## config.mk

```make
export PLATFORM = ihp-sg13g2
export DESIGN_NAME = alu_share_arbiter_flat
export DESIGN_NICKNAME = d
export VERILOG_FILES = /design/src/rtl/alu_share_if.sv /design/src/rtl/alu_share_arbiter.sv /design/src/flat_wrapper.sv
export SDC_FILE = /design/constraint.sdc
export NUM_CORES = 1
export LEC_CHECK = 0
export BUFFER_PORTS_ARGS = -buffer_cell sg13g2_buf_1
export CORE_UTILIZATION = 52
export CTS_CLUSTER_SIZE = 4
export DETAILED_ROUTE_END_ITERATION = 8
export PLACE_DENSITY = 0.95
export RECOVER_POWER = 25
export SYNTH_ARGS = -nofsm -noshare
export SYNTH_HDL_FRONTEND = slang
export SYNTH_SLANG_ARGS = --single-unit
```

## constraint.sdc

```tcl
create_clock -name clk -period 2.5 [get_ports clk]
set_clock_uncertainty 0.05 [all_clocks]
set_input_delay 0.625 -clock clk [delete_from_list [all_inputs] [get_ports clk]]
set_output_delay 0.625 -clock clk [all_outputs]
set_load 0.01 [all_outputs]
```

## src/rtl/alu_share_if.sv

```systemverilog
// rtl/alu_share_if.sv - request/response and shared-ALU signal bundle for alu_share_arbiter
interface alu_share_if #(
  parameter int WIDTH = 32
);
  logic             req0_valid;
  logic             req0_ready;
  logic [2:0]       req0_op;
  logic [WIDTH-1:0] req0_a;
  logic [WIDTH-1:0] req0_b;
  logic             rsp0_valid;
  logic             rsp0_ready;
  logic [WIDTH-1:0] rsp0_result;
  logic             rsp0_zero;

  logic             req1_valid;
  logic             req1_ready;
  logic [2:0]       req1_op;
  logic [WIDTH-1:0] req1_a;
  logic [WIDTH-1:0] req1_b;
  logic             rsp1_valid;
  logic             rsp1_ready;
  logic [WIDTH-1:0] rsp1_result;
  logic             rsp1_zero;

  logic [2:0]       alu_ctr;
  logic [WIDTH-1:0] alu_a;
  logic [WIDTH-1:0] alu_b;
  logic [WIDTH-1:0] alu_result;
  logic             alu_zero;

  // arbiter side
  modport slave (
    input  req0_valid, req0_op, req0_a, req0_b, rsp0_ready,
    input  req1_valid, req1_op, req1_a, req1_b, rsp1_ready,
    input  alu_result, alu_zero,
    output req0_ready, rsp0_valid, rsp0_result, rsp0_zero,
    output req1_ready, rsp1_valid, rsp1_result, rsp1_zero,
    output alu_ctr, alu_a, alu_b
  );

  // requesters plus ALU side
  modport master (
    output req0_valid, req0_op, req0_a, req0_b, rsp0_ready,
    output req1_valid, req1_op, req1_a, req1_b, rsp1_ready,
    output alu_result, alu_zero,
    input  req0_ready, rsp0_valid, rsp0_result, rsp0_zero,
    input  req1_ready, rsp1_valid, rsp1_result, rsp1_zero,
    input  alu_ctr, alu_a, alu_b
  );
endinterface

```

## src/rtl/alu_share_arbiter.sv

```systemverilog
// rtl/alu_share_arbiter.sv - two-port round-robin/fixed-priority sharer for one combinational ALU
module alu_share_arbiter #(
  parameter int WIDTH = 32,
  parameter bit RR    = 1'b1
) (
  input  logic        clk,
  input  logic        reset,
  alu_share_if.slave  bus
);

  typedef enum logic [1:0] {
    IDLE  = 2'd0,
    ISSUE = 2'd1,
    RESP  = 2'd2
  } state_t;

  state_t           state_q;
  state_t           state_d;
  logic             grant_q;
  logic             last_grant_q;
  logic [2:0]       op_q;
  logic [WIDTH-1:0] a_q;
  logic [WIDTH-1:0] b_q;
  logic [WIDTH-1:0] result_q;
  logic             zero_q;
  logic             win0;
  logic             win1;
  logic             rsp_fire;

  // Arbitration: on contention port 0 wins unless round-robin says it went last
  always_comb begin
    win0 = 1'b0;
    win1 = 1'b0;
    if (state_q == IDLE) begin
      win0 = bus.req0_valid && (!bus.req1_valid || !RR || last_grant_q);
      win1 = bus.req1_valid && !win0;
    end
  end

  // Next-state and output decode; ALU inputs are held at zero unless an op is in flight
  always_comb begin
    state_d         = state_q;
    rsp_fire        = 1'b0;
    bus.req0_ready  = 1'b0;
    bus.req1_ready  = 1'b0;
    bus.rsp0_valid  = 1'b0;
    bus.rsp1_valid  = 1'b0;
    bus.rsp0_result = result_q;
    bus.rsp1_result = result_q;
    bus.rsp0_zero   = zero_q;
    bus.rsp1_zero   = zero_q;
    bus.alu_ctr     = 3'b000;
    bus.alu_a       = '0;
    bus.alu_b       = '0;
    case (state_q)
      IDLE: begin
        bus.req0_ready = win0;
        bus.req1_ready = win1;
        if (win0 || win1) begin
          state_d = ISSUE;
        end
      end
      ISSUE: begin
        bus.alu_ctr = op_q;
        bus.alu_a   = a_q;
        bus.alu_b   = b_q;
        state_d     = RESP;
      end
      RESP: begin
        bus.alu_ctr    = op_q;
        bus.alu_a      = a_q;
        bus.alu_b      = b_q;
        bus.rsp0_valid = !grant_q;
        bus.rsp1_valid = grant_q;
        rsp_fire       = grant_q ? bus.rsp1_ready : bus.rsp0_ready;
        if (rsp_fire) begin
          state_d = IDLE;
        end
      end
      default: begin
        state_d = IDLE;
      end
    endcase
  end

  // State register, operand latch on handshake, result capture at the end of ISSUE
  always_ff @(posedge clk) begin
    if (reset) begin
      state_q      <= IDLE;
      grant_q      <= 1'b0;
      last_grant_q <= 1'b1;
      op_q         <= 3'b000;
      a_q          <= '0;
      b_q          <= '0;
      result_q     <= '0;
      zero_q       <= 1'b0;
    end else begin
      state_q <= state_d;
      if (win0 || win1) begin
        grant_q <= win1;
        op_q    <= win1 ? bus.req1_op : bus.req0_op;
        a_q     <= win1 ? bus.req1_a  : bus.req0_a;
        b_q     <= win1 ? bus.req1_b  : bus.req0_b;
      end
      if (state_q == ISSUE) begin
        result_q <= bus.alu_result;
        zero_q   <= bus.alu_zero;
      end
      if (rsp_fire) begin
        last_grant_q <= grant_q;
      end
    end
  end

endmodule

```

## src/flat_wrapper.sv

```systemverilog
// flat-port wrapper written by rule: the top's interface ports become plain ports
module alu_share_arbiter_flat 
#(
  parameter int WIDTH = 32,
  parameter bit RR    = 1'b1
)
  (clk, reset, bus_req0_valid, bus_req0_op, bus_req0_a, bus_req0_b, bus_rsp0_ready, bus_req1_valid, bus_req1_op, bus_req1_a, bus_req1_b, bus_rsp1_ready, bus_alu_result, bus_alu_zero, bus_req0_ready, bus_rsp0_valid, bus_rsp0_result, bus_rsp0_zero, bus_req1_ready, bus_rsp1_valid, bus_rsp1_result, bus_rsp1_zero, bus_alu_ctr, bus_alu_a, bus_alu_b);
  alu_share_if #(.WIDTH(WIDTH)) bus_i ();
  input  logic clk;
  input  logic reset;
  input wire logic [$bits(bus_i.req0_valid)-1:0] bus_req0_valid;
  input wire logic [$bits(bus_i.req0_op)-1:0] bus_req0_op;
  input wire logic [$bits(bus_i.req0_a)-1:0] bus_req0_a;
  input wire logic [$bits(bus_i.req0_b)-1:0] bus_req0_b;
  input wire logic [$bits(bus_i.rsp0_ready)-1:0] bus_rsp0_ready;
  input wire logic [$bits(bus_i.req1_valid)-1:0] bus_req1_valid;
  input wire logic [$bits(bus_i.req1_op)-1:0] bus_req1_op;
  input wire logic [$bits(bus_i.req1_a)-1:0] bus_req1_a;
  input wire logic [$bits(bus_i.req1_b)-1:0] bus_req1_b;
  input wire logic [$bits(bus_i.rsp1_ready)-1:0] bus_rsp1_ready;
  input wire logic [$bits(bus_i.alu_result)-1:0] bus_alu_result;
  input wire logic [$bits(bus_i.alu_zero)-1:0] bus_alu_zero;
  output wire logic [$bits(bus_i.req0_ready)-1:0] bus_req0_ready;
  output wire logic [$bits(bus_i.rsp0_valid)-1:0] bus_rsp0_valid;
  output wire logic [$bits(bus_i.rsp0_result)-1:0] bus_rsp0_result;
  output wire logic [$bits(bus_i.rsp0_zero)-1:0] bus_rsp0_zero;
  output wire logic [$bits(bus_i.req1_ready)-1:0] bus_req1_ready;
  output wire logic [$bits(bus_i.rsp1_valid)-1:0] bus_rsp1_valid;
  output wire logic [$bits(bus_i.rsp1_result)-1:0] bus_rsp1_result;
  output wire logic [$bits(bus_i.rsp1_zero)-1:0] bus_rsp1_zero;
  output wire logic [$bits(bus_i.alu_ctr)-1:0] bus_alu_ctr;
  output wire logic [$bits(bus_i.alu_a)-1:0] bus_alu_a;
  output wire logic [$bits(bus_i.alu_b)-1:0] bus_alu_b;
  assign bus_i.req0_valid = bus_req0_valid;
  assign bus_i.req0_op = bus_req0_op;
  assign bus_i.req0_a = bus_req0_a;
  assign bus_i.req0_b = bus_req0_b;
  assign bus_i.rsp0_ready = bus_rsp0_ready;
  assign bus_i.req1_valid = bus_req1_valid;
  assign bus_i.req1_op = bus_req1_op;
  assign bus_i.req1_a = bus_req1_a;
  assign bus_i.req1_b = bus_req1_b;
  assign bus_i.rsp1_ready = bus_rsp1_ready;
  assign bus_i.alu_result = bus_alu_result;
  assign bus_i.alu_zero = bus_alu_zero;
  assign bus_req0_ready = bus_i.req0_ready;
  assign bus_rsp0_valid = bus_i.rsp0_valid;
  assign bus_rsp0_result = bus_i.rsp0_result;
  assign bus_rsp0_zero = bus_i.rsp0_zero;
  assign bus_req1_ready = bus_i.req1_ready;
  assign bus_rsp1_valid = bus_i.rsp1_valid;
  assign bus_rsp1_result = bus_i.rsp1_result;
  assign bus_rsp1_zero = bus_i.rsp1_zero;
  assign bus_alu_ctr = bus_i.alu_ctr;
  assign bus_alu_a = bus_i.alu_a;
  assign bus_alu_b = bus_i.alu_b;
  alu_share_arbiter #(.WIDTH(WIDTH), .RR(RR)) u_core (.clk(clk), .reset(reset), .bus(bus_i));
endmodule
```

* Word-level counts from Yosys, hierarchy flattened
Cells that the tools add are included.
Word-level totals: register bits after elaboration 104, bits in latches 0, memory bits (writable) 0, ROM bits 0, word-level logic and storage cells 39, memories kept 0
Cells by class: add/sub/neg operators 0, $mul 0, div/mod/pow operators 0, $lt $le $gt $ge 0, equal/unequal tests 4, shift operators 0, muxes and demuxes 17, bitwise gates (word level) 0, reductions and logical operators 10
Operators with widths (number):
- two-way mux 32 bit | 4
- two-way mux 1 bit | 8
- two-way mux 3 bit | 2
- case mux 2 bit (3 select lines) | 1
- two-way mux 2 bit | 2
- logical NOT 1 bit | 3
- equality test 2 x 1 -> 1 bit (second input constant) | 1
- equality test 2 bit (second input constant) | 1
- logical AND 1 bit | 2
- logical NOT 2 bit | 1
- logical OR 1 bit | 2
- inequality test 2 x 1 -> 1 bit (second input constant) | 1
- inequality test 2 bit (second input constant) | 1
- AND reduction 2 bit | 1
- OR reduction 2 bit | 1

* Longest topological paths before layout
Gate-level depths: netlist of the first run.
word-level depth 9, depth in mapped cells 8, gate-level depth less buffers 5

* Worst setup path after synthesis of the first run
Ideal clock, no wire load.
kind input-to-output, start in bus_req0_valid, end out bus_req1_ready, arrival time 0.957 ns, required time 1.825 ns, setup slack 0.868 ns, stages 5, path buffers 2, cells stage by stage nand2_1 -> nand3_1 -> buf_4 -> inv_8 -> buf_8
Between the ends: longest elaborated chain between the ends 5
Ends and longest elaborated chain:
- from (decl) | line flat_wrapper.sv:11 | input wire logic [$bits(bus_i.req0_valid)-1:0] bus_req0_valid;
- logical AND 1 bit | line alu_share_arbiter.sv:35 | win0 = bus.req0_valid && (!bus.req1_valid || !RR || last_grant_q);
- logical NOT 1 bit | line alu_share_arbiter.sv:36 | win1 = bus.req1_valid && !win0;
- logical AND 1 bit | line alu_share_arbiter.sv:36
- two-way mux 1 bit | line alu_share_arbiter.sv:34 | if (state_q == IDLE) begin
- two-way mux 1 bit | line alu_share_arbiter.sv:55 | case (state_q)
- to (decl) | line flat_wrapper.sv:27 | output wire logic [$bits(bus_i.req1_ready)-1:0] bus_req1_ready;
Every way passes these cells.

* Worst setup path after layout of the first run
start reg u_core.state_q[1], end out bus_alu_a[21]
Between the ends: longest elaborated chain between the ends 3, elaborated cells on any way between the ends 4
Ends and longest elaborated chain:
- from (decl) | line alu_share_arbiter.sv:17 | state_t state_q;
- from (signal assigned) | line alu_share_arbiter.sv:98 | state_q <= state_d;
- equality test 2 bit or equality test 2 x 1 -> 1 bit (tied branches) | line alu_share_arbiter.sv:55
- OR reduction 2 bit (no source line) *
- two-way mux 32 bit * | line alu_share_arbiter.sv:55
- to (decl) | line flat_wrapper.sv:32 | output wire logic [$bits(bus_i.alu_a)-1:0] bus_alu_a;
Every way passes the cells marked *; elsewhere a longest branch is shown, timed or not.

==> run summary, run 1 <==
After clock tree synthesis, the clock-pin slew on the worst setup and hold paths is 0.03 ns. Via density per instance: 5.40. Max-cap violations in this run came to 0. Number of distinct library cells after synthesis: 23. Cells with a size suffix above 1 make up 3.41% of the layout. Port buffering added 309 buffers. The count of final hold-check violations was 0; the count of vias placed by the detailed router was 5860. The final worst hold slack was 0.251 ns; the maximum count of clock buffers along a single path was 2.

On the critical path, the stage with the largest delay is an instance of sg13g2_or2_1. The area of the core region came out at 0.0189 sq mm. For the inserted tap cell count, the log shows 0.

The number of antenna cells inserted came out at 0. In this run the cell area measured after placement is 0.0129 sq mm. For the placer congestion estimate, the log shows 0.640. In this run the tightest slew margin relative to its limit is 80.1%. TritonCTS built the clock tree. The switching power as a share of total power was 20.6%.

The number of clock buffers added by TritonCTS is 17. The element type at the critical path end is an output pin. For the pin with the worst max-slew slack, the measured transition is 0.498 ns. For the worst flop-to-flop path, the logic depth is 8.

In this design, the stage delay of the slowest critical-path cell is 0.22 ns. For this block, the routed nets add up to 27700 um of wire. The clock tree synthesis step divided the H-tree into 4 levels.

The number of max-fanout violations in the final report is 1. Once the floorplan was initialized, standard cells occupied 53.6% of the core. The post-synthesis sequential area ratio is 50.2%.

Data arrives at the worst endpoint at 1.53 ns. Internal power comes to 3.69 mW. The most area-hungry cell type in the Yosys netlist is sg13g2_dfrbpq_1.

The ratio of total power to cell area came out at 341 mW/mm^2. The detailed router finished its first iteration with 435 violations. The signal on the critical path passes through nor2b_2, or2_1, buf_1, buf_1, and2_1, buf_1. The run gives 72.0% as the final core area utilization. Dividing the detail-routed wire length by the instance count gives 25.6 um.

The number of hold buffers added after CTS was 0. The post-layout instance area was 0.0136 sq mm. The initialized floorplan defines 36 standard-cell rows. After the flow finishes, the layout carries non-filler instances totaling 1085. Post-CTS resize count: 0. The routed design could run at a clock period as short as 2.21 ns. Measured along the y axis, the die boundary spans 175 um. In this run the post-CTS setup repair buffer count came out at 0. The number of synthesized register bits was 104; the remaining antenna violation count was 0. The kind of critical path was reg2out. The total half-perimeter wirelength after legalization and detailed placement is 22900 um, and the synthesis-to-layout area growth is 34.4%. The number of nets at the end of the flow is 1252, and the share of total power in the clock network is 31.5%.

The cell count after synthesis came out at 656. The worst-case IR drop observed on VDD is 6430 uV. Global routing finished with a remaining overflow of 0.

For the synthesized area, the log shows 0.0102 sq mm. The logs give 0 for the max-slew violation count and 0 for the initial antenna violation count. After detailed routing, the number of remaining DRC violations is 0.

For this design, the sink count on the clock tree is 104. Leading register cell type out of synthesis: sg13g2_dfrbpq_1. For this run, the total global-route usage over all layers was measured as 12.2%.

By count the netlist is led by sg13g2_nand2_1 (136), sg13g2_dfrbpq_1 (104), sg13g2_a21oi_1 (94), sg13g2_and2_1 (68), sg13g2_inv_1 (68). The tools report the count of warnings emitted by yosys as 1. The worst path uses 88.2% of the clock period.

The tools report the setup slack after layout as 0.295 ns. After synthesis, the cell types taking the most area are sg13g2_dfrbpq_1 (50%), sg13g2_nand2_1 (9.7%), sg13g2_a221oi_1 (9.6%), sg13g2_a21oi_1 (8.4%), sg13g2_and2_1 (6.1%). The run gives 0 as the number of endpoints failing setup at the final stage.

The logs give 0.29 ns for the later-pin clock latency in the skew report and 310 for the count of boundary I/O pins. A synthesized cell averages 15.5 sq um. For the static leakage power, the log shows 416 nW. The first detailed-routing pass took 4 iterations. The power spent charging and discharging nets came out at 958 uW. The top-area cell type share of the netlist area is 50.2%. The CTS root buffer is sg13g2_buf_8.

The run finished, with violations left. Worst hold path stage count: 2. Registers are responsible for 54.4% of the overall power. The worst setup path is launched from a flop. The worst-case setup slack after placement was 0.319 ns. The logs give 42000 um for the global-route wire length before repair and 14.2% for the combinational share of power. Class of the tightest hold or removal check: reg2reg. The floorplan die area is 0.0305 sq mm. The dominant cell by count in the synthesized netlist was sg13g2_nand2_1. Including well taps, the total number of placed cells is 1060.

At the worst endpoint, the required time is 1.82 ns. The number of global-route vias before repair is 5821. In this design, the critical path's most frequently occurring cell is sg13g2_buf_1.

Summed over all failing endpoints, the final setup total negative slack is 0 ns. Setup repair after global routing left no endpoint under its margin. Entering global routing, the biggest net connects 17 pins. Width of the chip: 175 um. The checks that failed: max-fanout violations.

The biggest fanout along the worst timing path was 8; the overall power consumption was 4.65 mW. Derived from the worst setup path, the maximum achievable clock frequency is 0.453 GHz.
-- worst paths after layout --
check                                  startpoint            end  slack [ns]
worst max-delay path            u_core.state_q[1]  bus_alu_a[21]        0.29
worst min-delay path                u_core.a_q[1]  u_core.a_q[1]        0.25
worst max register to register  u_core.state_q[0]  u_core.a_q[8]        0.81
worst min register to register      u_core.a_q[1]  u_core.a_q[1]        0.25
-- layout by cell type, fill, tap and decap left out, drive strengths merged --
cell / instances
tiehi: 104
nand2b: 3
nor2: 4
or2: 1
nand2: 136
a21oi: 104
a221oi: 67
dfrbpq: 104
and3: 1
and2: 68
nor2b: 3
buf: 409
o21ai: 3
inv: 77
nand3: 1
-- logic make-up (layout without fill, tap and decap cells) --
group	Yosys count	after routing	synth area share [%]
other cells	1	104	0.0715
compound gates	174	174	19.7
flops	104	104	50.2
simple gates	217	217	17.0
buf+inv	160	486	13.1
-- registers in the layout, indices dropped and copies added (netlist names) --
signal and cells:
u_core.state_q 2, u_core.grant_q 1, u_core.bus.rsp0_result 32, u_core.b_q 32, u_core.a_q 32, u_core.bus.rsp0_zero 1, u_core.last_grant_q 1, u_core.op_q 3
-- cell type report --
type                    count  area (sq um)
fillers                   883          5300
flip-flops and latches    104          5090
multi-input cells         391          3720
repair buffers            392          2890
tie cells                 104           755
clock buffers              17           749
inverters                  69           388
clock inverters             8          43.5
-- routing by layer --
metal | wire length [um] | vias to the layer above | GRT usage (%) | share of wire, %
Metal1 | - | 2981 | - | -
Metal5 | 0 | - | 0 | 0
Metal4 | 1370 | 0 | 0.816 | 4.9
Metal2 | 14000 | 2671 | 30.9 | 50
Metal3 | 12400 | 208 | 18.6 | 45
-- worst max-delay path: cells and delay by family, from the launching register on --
kind                   cells  cell delay, ns
AND/OR/NAND/NOR            3            0.51
buffers and inverters      3            0.51
flip-flops                 1            0.21
-- power groups by stage --
| stage | Clock (mW) | Sequential [mW] | Combinational (mW) |
|---|---|---|---|
| floorplan | 0 | 2.53 | 0.431 |
| global placement | 0 | 2.54 | 0.621 |
| detailed placement | 0 | 2.55 | 0.646 |
| CTS | 1.48 | 2.53 | 0.654 |
| global route | 1.54 | 2.54 | 0.735 |
| finish | 1.46 | 2.53 | 0.658 |
Note: power is estimated with default switching activity, not from simulation.
==> run 2, diff against run 1 <==
Settings changed: BUFFER_PORTS_ARGS -buffer_cell sg13g2_buf_1 to unset, CORE_UTILIZATION 52 to 60, DONT_BUFFER_PORTS set to 1, PLACE_DENSITY 0.95 to 0.87.
==> run 2 against run 1 <==
The flow still finishes with violations (max-fanout violations). Critical path depth down 1. Sequential power about the same. Utilization down 6.3 points. Cell count down 29%. Sequential share of layout area up 9.2 points. Count of clock-buffer cells in the layout unchanged. Clock power down 38%. Routed wire length down 17%. Critical path type unchanged. Largest power group unchanged.
==> run summary, run 2 (synthesis results as in run 1) <==
The flow ran to the end, but the final reports show violations. The checks that failed: max-fanout violations. STA classifies the critical path endpoint as an output pin. The inserted tap cell count was 0 (unchanged); the number of max-fanout violations in the final report was 1 (unchanged).

The total track usage is 11.2% (-1.0 points). For the number of cell rows, the log shows 34 (-5.6%). The sum of routed wire length over all layers was 22900 um (-17%).

The share of the cycle needed by the critical path after routing was 91.9% (+3.7 points); the switching power as a share of total power was 20.4% (-0.20 points). The final routed DRC violation total is 0 (unchanged), and the total negative setup slack is 0 ns (unchanged). The overall power consumption was 3.93 mW (-15%); the count of maximum capacitance violations was 0 (unchanged). Initial DRC count: 286 (-34%).

Area of the core region: 0.0167 sq mm (-12%). The count of vias placed by the detailed router was 4721 (-19%). The number of nets at the end of the flow is 934 (-25%).

The port buffer count was 0 (-100%); the width of the chip was 165 um (-5.5%). The slowest stage of the critical path belongs to the cell sg13g2_nor2b_1. The tree is rooted in a sg13g2_buf_4. The initial antenna violation count was 0 (unchanged).

TritonCTS built the clock tree. The sequential cell fraction of total power was 64.7% (+10 points); the global-route wire length before repair was 33800 um (-20%). The floorplan die area was 0.0272 sq mm (-11%); the overall overflow remaining after global route was 0 (unchanged). The tools report the count of TritonRoute iterations in the first routing pass as 4 (unchanged). In the layout the commonest cells are sg13g2_nand2_1 (136), sg13g2_dfrbpq_1 (104), sg13g2_tiehi (104). The number of global-route vias before repair is 4772 (-18%). The initial standard-cell utilization of the core is 60.9% (+7.4 points). The maximum achievable frequency is 0.435 GHz (-4.1%), and the combined area of the multi-input logic cells is 0.00372 sq mm (about the same). The run gives 11800 um (-16%) as the detailed-routing wirelength on Metal2. For the share of total power in the clock network, the log shows 23.0% (-8.5 points).

For the worst supply voltage drop on vdd, the log shows 5890 uV (-8.3%). The run gives 0.00509 sq mm (unchanged) as the sequential cell area. The buffers inserted during post-CTS setup optimization came out at 0 (unchanged). The max-slew violation count came out at 0 (unchanged). The count of final hold-check violations was 0 (unchanged). Most repeated library cell on the critical path: sg13g2_buf_1. For the combinational share of power, the log shows 12.3% (-1.9 points). The reg-to-reg setup timing slack is 0.72 ns (-0.09 ns).

The logs give 0 (unchanged) for the hold buffer count at CTS and 0.0109 sq mm (-20%) for the post-layout instance area. The maximum count of clock buffers along a single path came out at 2 (unchanged). The routed length per instance is 29.9 um (+17%), and the total half-perimeter wirelength after legalization and detailed placement is 19100 um (-17%). The launching element type of the critical path is a flop. Number of buffers inserted during clock tree synthesis: 17 (unchanged). The logs give 310 (unchanged) for the count of boundary I/O pins and 0.0105 sq mm (-18%) for the placed standard-cell area. The later-pin clock latency in the skew report was 0.33 ns (+0.04 ns); the buffer and inverter count on the worst path was 2 (-1).

The biggest fanout along the worst timing path is 8 (unchanged). The clock edge transition at the registers on the reported setup and hold paths is 0.04 ns (about the same). For the required time at the worst-slack endpoint, the log shows 1.82 ns (about the same).

The Metal4 layer wire length in the routed design is 1140 um (-16%), and the via density per instance is 6.16 (+14%). The kind of cell adding the most delay to the critical path was simple AND/OR/NAND/NOR gates. The kind of critical path was reg2out. The CTS H-tree depth is 4 (unchanged), and the shortest clock period the worst path allows after layout is 2.30 ns (+0.0934 ns).

Setup repair after global routing left no endpoint under its margin. Ratio of total power to cell area: 359 mW/mm^2 (+5.4%). For the number of antenna cells inserted, the log shows 0 (unchanged). For the clock sink count, the log shows 104 (unchanged).

The die span in y came out at 165 um (-5.5%). The remaining antenna violation count is 0 (unchanged). Leaving out fill and tap cells, the most frequent cell in the layout is sg13g2_nand2_1. The post-CTS resize count is 0 (unchanged), and the share of post-route cells with drive strength above 1 is 4.56% (+1.2 points). Transition time of the tightest slew-check pin: 0.569 ns (+0.0704 ns).

Compared with the post-synthesis result, the final layout area differs by 7.81%. Walking the worst path, the cells encountered are nor2b_1, or2_1, buf_1, buf_1, and2_1. The number of filler instances in the final layout is 855 (-3.2%), and the power spent charging and discharging nets is 802 uW (-16%).

The largest net degree at the start of global routing was 105 (+88). The Metal3 wire length is 9990 um (-19%). The final core area utilization was 65.7% (-6.3 points).

Cell-internal power: 3.13 mW (-15%). The worst stage delay on the critical path was 0.29 ns (+0.07 ns). The data arrival time of the worst path came out at 1.62 ns (+0.09 ns). The worst hold path belongs to the class reg2reg. The logs give 0 (unchanged) for the number of endpoints failing setup at the final stage and 77.3% (-2.8 points) for the relative max-transition margin.

The static leakage power is 401 nW (-3.4%), and the placer congestion estimate is 0.605 (-5.5%).
-- run 2: power groups by stage --
stage | Clock, mW | Sequential, mW | Combinational (mW)
after floorplan | 0 | 2.53 | 0.431
after global placement | 0 | 2.56 | 0.454
after detailed placement | 0 | 2.57 | 0.478
after CTS | 0.929 | 2.55 | 0.479
after global routing | 0.988 | 2.56 | 0.542
final | 0.903 | 2.54 | 0.482
-- run 2: worst register-to-register path: cells and delay by family (launching register included) --
kind                   cells  stage delay [ns]
AOI/OAI and AO/OA          2             0.30
buffers and inverters      4             0.76
and+or+nand+nor            2             0.32
DFF                        1             0.20
-- run 2: worst paths after layout --
check                     from              to  cells after the start
min             u_core.op_q[1]  u_core.op_q[1]                      2
min reg2reg     u_core.op_q[1]  u_core.op_q[1]                      2
max          u_core.state_q[0]   bus_alu_a[12]                      5
max reg2reg  u_core.state_q[1]  u_core.b_q[27]                      8
-- run 2: stage by stage --
| stage | instances | setup slack (ns) | hold WS (ns) |
|---|---|---|---|
| after CTS | 767 | 0.138 | 0.250 |
| after global placement | 742 | 0.561 | 0.236 |
| after detailed placement | 742 | 0.495 | 0.239 |
| final | 767 | 0.201 | 0.249 |
| after floorplan | 759 | 0.868 | 0.230 |
| after global routing | 767 | 0.0154 | 0.271 |
-- run 2: metal layers --
layer   share of wire [%]  GRT usage (%)  up-vias
Metal5                  0              0        -
Metal4                5.0          0.524        0
Metal3                 44           16.8      183
Metal2                 51           28.7     2191
Metal1                  -              -     2347
-- run 2: area by class of cell --
cell class,count,share of cell area (%)
inverter,69,3.43
tie,104,6.90
timing repair buffer,74,5.16
clock buffer,17,3.58
multi-input combinational,391,34.0
clock inverter,8,0.398
sequential,104,46.6
==> run 3, diff against run 2 <==
Settings changed: CORE_ASPECT_RATIO set to 0.75.
==> run 3 against run 2 <==
The run still ends with max-fanout violations unresolved. Count of clock-buffer cells in the layout did not move. Utilization is 2.8 points higher. Flip-flop and latch count unchanged. Highest routed layer unchanged. Sequential share of layout area decreased by 1.3 points. Critical path depth unchanged. Non-clock buffer count decreased by 6. Critical endpoint is now bus_alu_b[8]. Fmax grew 4.6%. Sequential power barely moved. Routed wire length up 3.3%. First-iteration DRC count increased by 23%. Clock power up 61%.
==> run summary, run 3 (synthesis results as in run 1) <==
The flow ran to the end, but the final reports show violations. The checks that failed: max-fanout violations. The relative max-transition margin was 84.1% (+6.8 points); the buffers inserted during post-CTS setup optimization was 0 (unchanged).

The logs give 0 (unchanged) for the count of final hold-check violations and 35000 um (+3.7%) for the global-route wire length before repair. The tools report the post-CTS resize count as 0 (unchanged). The path class of the tightest hold or removal check is reg2reg. The count of boundary I/O pins is 310 (unchanged). The area of the core region was 0.0164 sq mm (-1.4%). The root buffer cell chosen for the clock tree is sg13g2_buf_8. The tools report the largest net degree at the start of global routing as 105 (unchanged). Relative to the synthesized area, the layout overhead comes to 10.8%.

The remaining antenna violation count came out at 0 (unchanged). The total track usage is 11.4% (+0.26 points), and the initial antenna violation count is 0 (unchanged). The transition time of the tightest slew-check pin came out at 0.398 ns (-0.171 ns).

The die span in y works out to 148 um (-11%). The leading cell type in the layout, fill and taps excluded is sg13g2_nand2_1. Biggest fanout along the worst timing path: 8 (unchanged). The tools report the number of buffers inserted during clock tree synthesis as 17 (unchanged).

Initial DRC count: 351 (+23%). The ratio of total power to cell area was 398 mW/mm^2 (+11%); the count of maximum capacitance violations was 0 (unchanged). Buffer and inverter count on the worst path: 2 (unchanged).

Routed length per instance: 31.1 um (+4.1%). The run gives 4808 (+0.75%) as the number of global-route vias before repair. Element type at the critical path end: an output pin.

The logs give 1.52 ns (-0.10 ns) for the data arrival time of the worst path and 0.600 (-0.73%) for the placer congestion estimate. The share of post-route cells with drive strength above 1 came out at 4.07% (-0.49 points). The tools report the floorplan die area as 0.0273 sq mm (+0.34%).

The inserted tap cell count is 0 (unchanged). In this design, the largest share of critical-path delay is due to simple AND/OR/NAND/NOR gates. The signal on the critical path passes through nor2b_1, or2_1, buf_1, buf_1, and2_1.

The tools report the number of nets at the end of the flow as 928 (-0.64%). The worst supply voltage drop on vdd is 4790 uV (-19%), and the clock edge transition at the registers on the reported setup and hold paths is 0.03 ns (about the same). The sum of routed wire length over all layers is 23700 um (+3.3%), and the hold buffer count at CTS is 0 (unchanged). The logs give 61.8% (+0.89 points) for the initial standard-cell utilization of the core and 0 (unchanged) for the overall overflow remaining after global route.

Setup repair after global routing left no endpoint under its margin. Required time at the worst-slack endpoint: 1.82 ns (about the same). The CTS H-tree depth was 4 (unchanged); the final worst hold slack was 0.247 ns (-0.00158 ns).

For the number of antenna cells inserted, the log shows 0 (unchanged). The width of the chip is 185 um (+12%). The maximum achievable frequency was 0.455 GHz (+4.6%); the number of cell rows was 29 (-15%).

Counting stages on the worst path, the most repeated cell is sg13g2_buf_1. The shortest clock period the worst path allows after layout was 2.20 ns (-0.102 ns). The share of the cycle needed by the critical path after routing works out to 87.9% (-4.1 points). The count of TritonRoute iterations in the first routing pass was 5 (+1).

The critical path in this run is classified as reg2out. The tools report the final routed DRC violation total as 0 (unchanged). The launching element type of the critical path is a flop.

The total negative setup slack came out at 0 ns (unchanged). For the max-slew violation count, the log shows 0 (unchanged). The via density per instance is 6.24 (+1.3%). The count of vias placed by the detailed router came out at 4746 (+0.53%).

Number of max-fanout violations in the final report: 1 (unchanged). The static leakage power came out at 386 nW (-3.8%). The worst stage delay on the critical path is 0.25 ns (-0.04 ns). Later-pin clock latency in the skew report: 0.29 ns (-0.04 ns). TritonCTS built the clock tree. Among all stages on the critical path, the largest delay is contributed by sg13g2_nor2b_1.

The port buffer count was 0 (unchanged). Total half-perimeter wirelength after legalization and detailed placement: 19600 um (+2.6%). The clock sink count is 104 (unchanged).

The library cells used most frequently in the layout, excluding fill and tap cells, are sg13g2_nand2_1 (136), sg13g2_dfrbpq_1 (104), sg13g2_tiehi (104). The overall power consumption was 4.48 mW (+14%); the maximum count of clock buffers along a single path was 2 (unchanged). The run gives 0 (unchanged) as the number of endpoints failing setup at the final stage.
run 3: cell type report:
| cell class | instances | area (sq um) |
|---|---|---|
| Clock buffer | 17 | 749 |
| Clock inverter | 8 | 43.5 |
| Fill cell | 777 | 5170 |
| Inverter | 69 | 388 |
| Multi-Input combinational cell | 391 | 3720 |
| Sequential cell | 104 | 5090 |
| Tie cell | 104 | 755 |
| Timing Repair Buffer | 68 | 497 |
run 3: worst paths after layout:
check                         start             end  slack [ns]  cells after the start
hold reg to reg      u_core.a_q[14]  u_core.a_q[14]        0.25                      2
setup reg to reg  u_core.state_q[1]  u_core.b_q[11]        0.78                      7
setup / recovery  u_core.state_q[0]    bus_alu_b[8]        0.30                      5
hold / removal       u_core.a_q[14]  u_core.a_q[14]        0.25                      2
run 3: through the flow:
stage,setup slack (ns),std cells,utilization (%),cell area (sq um)
after floorplan,0.868,759,-,10900
after global placement,0.552,736,63.7,10500
after detailed placement,0.455,736,63.7,10500
after CTS,0.268,761,68.5,11300
after global routing,0.139,761,68.5,11200
final,0.303,761,68.5,11200
run 3: layer usage:
metal | global-route usage, % | vias to the layer above | routed length [um]
Metal3 | 17.1 | 191 | 10200
Metal1 | - | 2333 | -
Metal4 | 0.214 | 0 | 1090
Metal5 | 0 | - | 0
Metal2 | 29.7 | 2222 | 12400
run 3: worst reg2reg max path, stage delays in order, from the launching register on:
cell and delay [ns]:
sg13g2_dfrbpq_1 0.20, sg13g2_nor2_2 0.13, sg13g2_nand3_1 0.37, sg13g2_inv_8 0.09
sg13g2_buf_1 0.20, sg13g2_buf_1 0.27, sg13g2_a21oi_2 0.11, sg13g2_a221oi_1 0.16
run 3: power breakdown:
part	switching (mW)	internal, mW
logic	0.312	0.165
registers	0.0840	2.47
clock network	0.480	0.967
total	0.876	3.60
